--- src/rtl/mem_responder.sv ---
// mem_responder: queues read requests and answers each with len+1 incrementing-address beats, LATENCY cycles after dequeue.
// Optional MEM_RESP_STALL_EN adds slv_resp_ready so the consumer can stall response beats.
`ifndef REQ_ID_WIDTH
`define REQ_ID_WIDTH 8
`endif
`ifndef ADDR_WIDTH
`define ADDR_WIDTH 32
`endif
`ifndef DATA_WIDTH
`define DATA_WIDTH 64
`endif

package mem_responder_pkg;
    typedef struct packed {
        logic [`REQ_ID_WIDTH-1:0] id;
        logic [`ADDR_WIDTH-1:0]   addr;
        logic [3:0]               len;
    } mem_req_t;

    typedef struct packed {
        logic [`REQ_ID_WIDTH-1:0] id;
        logic [`DATA_WIDTH-1:0]   data;
        logic                     last;
    } mem_resp_t;
endpackage

module mem_responder
    import mem_responder_pkg::*;
#(
    parameter int FIFO_DEPTH = 4,
    parameter int LATENCY    = 4
) (
    input  logic       clk,
    input  logic       rst,
    input  mem_req_t   slv_req,
    input  logic       slv_req_valid,
    output logic       slv_req_ready,
    output mem_resp_t  slv_resp,
    output logic       slv_resp_valid,
`ifdef MEM_RESP_STALL_EN
    input  logic       slv_resp_ready,
`endif
    output logic [4:0] outstanding
);
    localparam int AW = (FIFO_DEPTH > 1) ? $clog2(FIFO_DEPTH) : 1;
    localparam int CW = AW + 1;
    localparam logic [CW-1:0] DEPTH_C = CW'(FIFO_DEPTH);

    typedef enum logic [1:0] {IDLE, WAIT, BURST} state_t;

    mem_req_t          fifo_mem [FIFO_DEPTH];
    logic [CW-1:0]     wr_ptr, rd_ptr, fifo_cnt;
    logic              fifo_empty, accept, pop;
    mem_req_t          head;

    state_t            state_q, state_d;
    logic [3:0]        wait_q, wait_d;
    logic [3:0]        beat_q, beat_d;
    logic [`REQ_ID_WIDTH-1:0] svc_id;
    logic [`ADDR_WIDTH-1:0]   svc_addr;
    logic [3:0]        svc_len;
    logic [`ADDR_WIDTH-1:0]   beat_addr;
    logic              beat_last, resp_take, last_xfer;

    // Pointers carry one extra bit so full and empty are distinguishable.
    assign fifo_cnt      = wr_ptr - rd_ptr;
    assign fifo_empty    = (fifo_cnt == '0);
    assign slv_req_ready = (fifo_cnt < DEPTH_C);
    assign accept        = slv_req_valid & slv_req_ready;
    assign head          = fifo_mem[rd_ptr[AW-1:0]];

`ifdef MEM_RESP_STALL_EN
    assign resp_take = slv_resp_ready;
`else
    assign resp_take = 1'b1;
`endif

    assign beat_last = (beat_q == svc_len);
    assign last_xfer = slv_resp_valid & resp_take & beat_last;
    assign beat_addr = svc_addr + `ADDR_WIDTH'(beat_q);

    always_ff @(posedge clk) begin
        if (accept) begin
            fifo_mem[wr_ptr[AW-1:0]] <= slv_req;
        end
    end

    always_comb begin
        state_d        = state_q;
        wait_d         = wait_q;
        beat_d         = beat_q;
        pop            = 1'b0;
        slv_resp_valid = 1'b0;
        case (state_q)
            IDLE: begin
                if (!fifo_empty) begin
                    pop     = 1'b1;
                    wait_d  = 4'(LATENCY);
                    beat_d  = 4'd0;
                    state_d = (LATENCY == 0) ? BURST : WAIT;
                end
            end
            WAIT: begin
                if (wait_q <= 4'd1) begin
                    wait_d  = 4'd0;
                    state_d = BURST;
                end else begin
                    wait_d = wait_q - 4'd1;
                end
            end
            BURST: begin
                slv_resp_valid = 1'b1;
                if (resp_take) begin
                    if (beat_last) begin
                        beat_d  = 4'd0;
                        state_d = IDLE;
                    end else begin
                        beat_d = beat_q + 4'd1;
                    end
                end
            end
            default: state_d = IDLE;
        endcase
    end

    always_comb begin
        slv_resp = '0;
        if (slv_resp_valid) begin
            slv_resp.id   = svc_id;
            slv_resp.data = `DATA_WIDTH'(beat_addr);
            slv_resp.last = beat_last;
        end
    end

    always_ff @(posedge clk or posedge rst) begin
        if (rst) begin
            wr_ptr      <= '0;
            rd_ptr      <= '0;
            state_q     <= IDLE;
            wait_q      <= 4'd0;
            beat_q      <= 4'd0;
            svc_id      <= '0;
            svc_addr    <= '0;
            svc_len     <= 4'd0;
            outstanding <= 5'd0;
        end else begin
            state_q <= state_d;
            wait_q  <= wait_d;
            beat_q  <= beat_d;
            if (accept) begin
                wr_ptr <= wr_ptr + CW'(1);
            end
            if (pop) begin
                rd_ptr   <= rd_ptr + CW'(1);
                svc_id   <= head.id;
                svc_addr <= head.addr;
                svc_len  <= head.len;
            end
            // A coinciding accept and completion cancel out.
            case ({accept, last_xfer})
                2'b10:   outstanding <= outstanding + 5'd1;
                2'b01:   outstanding <= outstanding - 5'd1;
                default: outstanding <= outstanding;
            endcase
        end
    end
endmodule
--- config.mk ---
export PLATFORM = ihp-sg13g2
export DESIGN_NAME = mem_responder
export DESIGN_NICKNAME = d
export VERILOG_FILES = /design/src/rtl/mem_responder.sv
export SDC_FILE = /design/constraint.sdc
export NUM_CORES = 1
export LEC_CHECK = 0
export BUFFER_PORTS_ARGS = -buffer_cell sg13g2_buf_4
export CAP_MARGIN = 20
export CORE_ASPECT_RATIO = 1.1
export CORE_MARGIN = 20
export CORE_UTILIZATION = 45
export DETAILED_ROUTE_END_ITERATION = 8
export MAX_ROUTING_LAYER = Metal4
export PLACE_DENSITY = 0.66
export SLEW_MARGIN = 20
export SYNTH_ARGS = -nofsm -noshare
export SYNTH_HDL_FRONTEND = slang
export SYNTH_SLANG_ARGS = --single-unit
--- constraint.sdc ---
create_clock -name clk -period 1.7 [get_ports clk]
set_clock_uncertainty 0.1 [all_clocks]
set_input_delay 0.34 -clock clk [delete_from_list [all_inputs] [get_ports clk]]
set_output_delay 0.34 -clock clk [all_outputs]
set_load 0.005 [all_outputs]
### Word level (Yosys, flattened, before mapping)

Memory sizes are Yosys's and may differ from the RTL's. A register that Yosys moved wholly into a read port is not among the register bits.
Index checks and enable logic that the tools add are counted.

| storage, ports and cells | value |
|---|---|
| register bits | 21 |
| memory bits (writable) | 176 |
| logic and storage cells | 52 |
| memories | 1 |

| cells by class | value |
|---|---|
| add/sub/neg operators | 8 |
| $lt $le $gt $ge | 2 |
| equality and inequality tests | 8 |
| mux-type cells | 17 |
| bitwise operators | 2 |
| reductions and logical operators | 8 |

Memories:

| name | depth | width | rd ports | clocked after memory_dff | write ports | RTL line | RTL |
|---|---|---|---|---|---|---|---|
| fifo_mem | 4 | 44 | 1 | 1 | 1 | 51 | `mem_req_t fifo_mem [FIFO_DEPTH];` |

Operator list:

| cell | number |
|---|---|
| $mux 73 | 1 |
| $add 32x4->32 | 1 |
| $mux 4 | 4 |
| $pmux 4 s2 | 2 |
| $pmux 5 s2 | 1 |
| $add 3x1->3 const B | 2 |
| $mux 2 | 3 |
| $ne 2x2->1 const B | 3 |
| $pmux 2 s3 | 1 |
| $reduce_bool 2->1 | 3 |
| $add 5x1->5 const B | 1 |
| $mux 1 | 5 |
| $sub 5x1->5 const B | 1 |
| $add 4x1->4 const B | 1 |
| $eq 2x1->1 const B | 2 |
| $eq 2x2->1 const B | 2 |
| $eq 4x4->1 | 1 |
| $le 4x1->1 const B | 1 |
| $reduce_and 2->1 | 2 |
| $sub 4x1->4 const B | 1 |
| $logic_not 3->1 | 1 |
| $lt 3x3->1 const B | 1 |
| $reduce_and 3->1 | 1 |
| $sub 3x3->3 | 1 |
| 2 further kinds | 3 |

### Longest topological paths before layout

Gate-level depths: netlist of the first run.

| depth | value |
|---|---|
| depth in word-level cells | 5 |
| depth in mapped cells | 9 |
| mapped depth without buffers | 8 |

### Worst setup path after synthesis of the first run

OpenSTA, ideal clock, no wires.

| timing path | value |
|---|---|
| kind | register -> output |
| start point | register svc_addr[9] (read register of fifo_mem) |
| end point | output slv_resp[24] (netlist bit) |
| arrival time | 1.135 ns |
| slack | 0.125 ns |
| cell stages (with the launch flop) | 9 |
| path through | dfrbpq_1 > and4_2 > and3_2 > and2_2 > buf_8 > nand4_1 > buf_4 > or3_1 > a21oi_2 |

RTL lines:

| what | RTL line | RTL |
|---|---|---|
| start, declared | 60 | `` logic [`ADDR_WIDTH-1:0] svc_addr; `` |
| end, declared | 38 | `output mem_resp_t slv_resp,` |

==> reports/metrics.cfg, run 1 <==
[sta]
max_fanout_violation_count=0
min_period_ns=2.03
max_slew_margin_pct=88.9
fin_crit_sh_pct=119
fmax_mhz=494
timing_worst_slew_pin_value_ns=0.279
timing.hold.ws_ns=0.150
hold_violations=0
grt_setup_unrepaired=yes
final-max-slew-violation-count=0
final_worst_path_setup_slack_ns=-0.326
setup_violations=29

[pwr]
leakage_nw=1440
power_per_cell_area_nw_per_um2=951
peakVddDrop_mv=8.28

[synthesis]
syn-cell-area_um2=21200
post_synth_inst_count=863
synth-seq-cells=241
syn_area_per_cell_um2=24.6
synth.lib_cells_used.distinct=39
synthesis.yosys.warnings=1
synth_top_flop_cell=dfrbpq_1
synth_seq_area_share_pct=55.6

[floorplan]
fp-row-count=59
die_width_um=247
design.die.area_um2=66100
tap-cell-count=0
initial_utilization_pct=46.1
io-pin-count=127
die_h_um=268
design.core.area_um2=46000

[routing]
drc=0
avgViaCountPerCell=5.66
dr_wl_metal3_mm=16.4
wl_metal2_mm=20.3
drtAntennaViolNets=0
wire_length_per_cell_um=29.3
detail_route.iter0.violations=299
drt_pre_antenna_iters=4
metal4_length_um=338
vias=7140
route.final.wire_length_mm=37.0

[global_routing]
global_route.usage.metal4_pct=0
grt_pass1_vias=8012
first_pass_grt_wire_length_mm=57.1
globalRouteTotalUtil_pct=10.2
antenna_found_initial=0
grt_remaining_overflow=0
grt_util_metal3_pct=11.8
grt_max_degree=9
busiest_layer=Metal2
metal2_usage_pct=18.5

[worst_setup_path]
worst-path-buf-inv=2
critical_path.endpoint_type=output port
worstPathCellList=and4_2 -> and3_2 -> and2_2 -> nand4_1 -> buf_4 -> or3_1 -> a21oi_2 -> buf_4
arrival_ns=1.59
critical_path.top_delay_family=simple AND/OR/NAND/NOR gates
timing.critical_path.slowest_cell_delay_ns=0.19
cp_data_required_time_ns=1.26
cp_max_fo=7
startpoint_type=flop
crit_path_frequent_cell=buf_4
critPathKind=flop to output port
crit_path_top_delay_cell=and4_2

[cells_and_area]
layout.cell_area.non_filler_um2=26300
area.growth.synth_to_final_pct=24.1
diodes=0
post_route_cells_drive_above_1_share_pct=18.9
layout_commonest_cell=dfrbpq_1
nets=1308
mostFrequentLayoutCells=dfrbpq_1, mux2_1, tiehi

[placed_design]
gpl.final_weighted_congestion=0.636
placed_area_um2=24200
place.port_buffers=94
placement.setup.worst_slack_ns=-0.0906
dpl_hpwl_mm=28.4

[clocking]
max-clock-path-buffers=3
worst_setup_hold_path_clk_slew_ns=0.02
cts-root-buf=buf_8
number_of_levels_in_the_clock_h_tree=3
worstSkewPairLatency_ns=0.29
tritoncts=built
clk_sinks=241
cts_buffers=40
cts-hold-fix-buffers=0

[worst_hold_path]
hold_class=primary input to flop

[flow_run]
maxCapViolCount=0

[status]
run_status=finished with violations
violated_checks=negative setup slack

-- routing by layer --
metal	share of wire [%]	vias up
Metal5	0	-
Metal4	0.91	0
Metal3	44	53
Metal2	55	3215
Metal1	-	3872
-- state kept, by name, indices dropped and copies added, names as in the netlist --
signal / flops
fifo_mem: 176
svc_addr: 32
svc_id: 8
outstanding: 5
beat_q: 4
svc_len: 4
wait_q: 4
rd_ptr: 3
wr_ptr: 3
state_q: 2
-- synth_stat cells (all sizes together) (9+ instances only) --
| master | count | area share [%] |
|---|---|---|
| nand2 | 29 | 1.0 |
| xnor2 | 22 | 1.5 |
| inv | 14 | 0.38 |
| mux4 | 44 | 7.9 |
| nand3 | 12 | 0.51 |
| dfrbpq | 241 | 56 |
| nand2b | 9 | 0.38 |
| buf | 98 | 5.2 |
| a21oi | 16 | 0.89 |
| xor2 | 21 | 1.4 |
| or3 | 11 | 0.66 |
| o21ai | 33 | 1.4 |
| nand4 | 12 | 0.62 |
| nor2 | 31 | 1.1 |
| and2 | 14 | 0.61 |
| mux2 | 218 | 19 |
-- kinds of logic (layout without fill, tap and decap cells) --
logic type | after synthesis | after routing | synth area share, %
multiplexers | 262 | 262 | 26.6
flip-flops | 241 | 241 | 55.6
AND/OR/NAND/NOR | 147 | 147 | 6.54
buffers and inverters | 112 | 305 | 5.55
AO/OA/AOI/OAI | 56 | 56 | 2.70
XOR/XNOR | 43 | 43 | 2.94
other | 2 | 208 | 0.0684
-- through the flow --
step                instances  utilization [%]  power [mW]  setup TNS (ns)
finish                   1262             57.2        25.0           -7.15
floorplan                1069                -        18.4               0
CTS                      1256             56.8        25.1           -7.60
detailed placement       1202             52.6        20.2          -0.955
global route             1262             57.2        26.2          -10.55
global placement         1202             52.6        20.1          -0.889
-- worst paths after layout --
path / startpoint / end / slack [ns] / depth (start not counted)
worst min register to register: wait_q[3] / wait_q[3] / 0.18 / 2
worst max-delay path: svc_addr[12] / slv_resp[22] / -0.33 / 8
min in group asynchronous: rst / svc_addr[1] / 0.23 / 2
max in group asynchronous: rst / svc_addr[26] / 0.84 / 4
worst min-delay path: slv_req[20] / fifo_mem[0][20] / 0.15 / 2
worst max register to register: rd_ptr[1] / svc_addr[9] / 0.17 / 5
-- power by group --
part | switching, mW | total [mW] | internal (mW)
registers | 1.07 | 12.8 | 11.7
clock network | 1.64 | 4.84 | 3.20
logic | 2.82 | 7.44 | 4.62
total | 5.53 | 25.0 | 19.5
-- repair_timing --
| item | CTS | global route |
|---|---|---|
| gates resized for setup | 34 | 25 |
| pin swaps | 20 | 18 |
| endpoints found under the setup margin | 37 | 44 |
| setup buffers | 13 | 6 |
-- area by class of cell --
| class | instances | area (µm²) |
|---|---|---|
| timing repair buffer | 248 | 2890 |
| inverter | 14 | 98.0 |
| clock buffer | 42 | 1710 |
| sequential | 241 | 11800 |
| multi-input combinational | 508 | 8310 |
| tie | 208 | 1510 |
| clock inverter | 1 | 5.44 |
| fill | 2292 | 19700 |
-- worst register-to-register path, stage delays in order, from the launching register on --
cell      delay (ns)
dfrbpq_1        0.22
buf_1           0.22
buf_1           0.30
buf_2           0.25
mux4_1          0.19
mux2_1          0.13
Note: power is estimated with default switching activity, not from simulation.
==> inputs of run 2 (changes only) <==
PLACE_DENSITY = 0.65   (was 0.66)
TNS_END_PERCENT = 100   (was not set)
clock period = 2.2 ns   (was 1.7 ns; I/O delays follow)
==> reports/metrics.cfg, run 2 (same netlist as run 1, synthesis figures left out) <==
[status]
run_status=finished clean

[sta]
fin_crit_sh_pct=96.8
max_slew_margin_pct=84.8  ; -4.1 points
setup_violations=0  ; -100%
timing_worst_slew_pin_value_ns=0.381  ; +0.102 ns
max_fanout_violation_count=0  ; unchanged
grt_setup_unrepaired=yes
fmax_mhz=470
final_worst_path_setup_slack_ns=0.0706  ; +0.396 ns
min_period_ns=2.13
hold_violations=0  ; unchanged
final-max-slew-violation-count=0  ; unchanged

[pwr]
power_mw=19.1  ; -24%
peakVddDrop_mv=18.5  ; +120%
power_per_cell_area_nw_per_um2=745  ; -22%
leakage_nw=1460  ; +1.5%

[floorplan]
fp-row-count=59  ; unchanged
tap-cell-count=0  ; unchanged
design.core.area_um2=46000  ; unchanged
design.die.area_um2=66100  ; unchanged
initial_utilization_pct=46.1  ; unchanged
io-pin-count=127  ; unchanged
die_width_um=247  ; unchanged
die_h_um=268  ; unchanged

[clocking]
clk_sinks=241  ; unchanged
worstSkewPairLatency_ns=0.29  ; about the same
worst_setup_hold_path_clk_slew_ns=0.02  ; about the same
cts_buffers=40  ; unchanged
cts-root-buf=buf_8
cts-hold-fix-buffers=0  ; unchanged
number_of_levels_in_the_clock_h_tree=3  ; unchanged
tritoncts=built
max-clock-path-buffers=3  ; unchanged

[worst_setup_path]
crit_path_frequent_cell=buf_4
cp_max_fo=7  ; unchanged
worst-path-buf-inv=3  ; +1
cp_data_required_time_ns=1.66  ; +0.40 ns
worstPathCellList=and4_2 -> and3_2 -> and2_2 -> nand4_1 -> buf_4 -> buf_2 -> o21ai_1 -> a21oi_2 -> buf_4
startpoint_type=flop
setup.worst_path.start=svc_addr[11]
critPathKind=flop to output port
timing.critical_path.slowest_cell_delay_ns=0.20  ; about the same
arrival_ns=1.59  ; about the same
critical_path.endpoint_type=output port
r2r-start=rd_ptr[2]
critical_path.top_delay_family=simple AND/OR/NAND/NOR gates
crit_path_top_delay_cell=and4_2

[global_routing]
first_pass_grt_wire_length_mm=55.4  ; -3.0%
grt_max_degree=9  ; unchanged
globalRouteTotalUtil_pct=9.96  ; -0.26 points
grt_remaining_overflow=0  ; unchanged
grt_pass1_vias=7659  ; -4.4%
antenna_found_initial=0  ; unchanged

[flow_run]
maxCapViolCount=0  ; unchanged

[cells_and_area]
diodes=0  ; unchanged
area.growth.synth_to_final_pct=21.0
fill_cells=2346  ; +2.4%
nets=1263  ; -3.4%
number_of_flip_flops_under_the_largest_register_name=176  ; unchanged
layout.cell_area.non_filler_um2=25700  ; -2.6%
instances_no_fill=1217  ; -3.6%
mostFrequentLayoutCells=dfrbpq_1, mux2_1, tiehi
post_route_cells_drive_above_1_share_pct=16.8  ; -2.1 points
layout_commonest_cell=dfrbpq_1

[placed_design]
gpl.final_weighted_congestion=0.631  ; -0.80%
dp_cells=1155  ; -3.9%
placed_area_um2=23700  ; -2.1%
dpl_hpwl_mm=27.6  ; -2.8%
placement.setup.worst_slack_ns=0.118  ; +0.209 ns
place.port_buffers=94  ; unchanged

[routing]
route.final.wire_length_mm=36.2  ; -2.2%
avgViaCountPerCell=5.71  ; +0.94%
wire_length_per_cell_um=29.8  ; +1.4%
detail_route.iter0.violations=241  ; -19%
vias=6950  ; -2.7%
drc=0  ; unchanged
drt_pre_antenna_iters=4  ; unchanged
drtAntennaViolNets=0  ; unchanged

[worst_hold_path]
hold_path.startpoint=wait_q[3]
hold_class=flop to flop

[run 2: cell count changes in the layout (fill, tap and decap cells not counted), sizes merged]
cell / change
buf: -45
[run 2: cell type report]
type	count	area [µm²]	area share, %
clock buffer	42	1710	6.66
inverter	14	81.6	0.318
multi-input combinational	508	8270	32.2
tie	208	1510	5.88
sequential	241	11800	46.1
clock inverter	1	5.44	0.0212
timing repair buffer	203	2250	8.76
[run 2: worst paths after layout]
kind	endpoint	slack [ns]	depth (start not counted)
max	slv_resp[27]	0.07	9
min	wait_q[3]	0.17	2
max reg2reg	rd_ptr[2]	0.44	7
min reg2reg	wait_q[3]	0.17	2
max in group asynchronous	svc_addr[22]	1.07	4
min in group asynchronous	outstanding[0]	0.45	2
[run 2: tightest hold or removal path, stage by stage (launching register included)]
cell	delay, ns
dfrbpq_1	0.17
o21ai_1	0.04
inv_1	0.03
[run 2: what timing repair did]
item | in CTS | in global routing
resized for setup | 10 | 30
setup buffers | 5 | 14
setup endpoints to repair | 23 | 25
pin swaps | 3 | 11
[run 2: metal layers]
metal   vias to the layer above  GRT usage (%)  routed length, µm
Metal1                     3793              -                  -
Metal2                     3121           18.5              20300
Metal4                        0              0                176
Metal5                        -              -                  0
Metal3                       36           11.1              15800
[run 2: power breakdown]
| part | switching [mW] | total, mW | internal (mW) |
|---|---|---|---|
| Clock | 1.28 | 3.76 | 2.48 |
| Combinational | 2.02 | 5.41 | 3.39 |
| Sequential | 0.900 | 9.95 | 9.05 |
[run 2: stage by stage]
stage	TNS, ns	hold slack, ns	utilization (%)
floorplan	0	0.154	-
finish	0	0.171	55.8
global placement	0	0.172	51.4
detailed placement	0	0.166	51.4
CTS	0	0.174	55.3
global route	-0.190	0.194	55.8
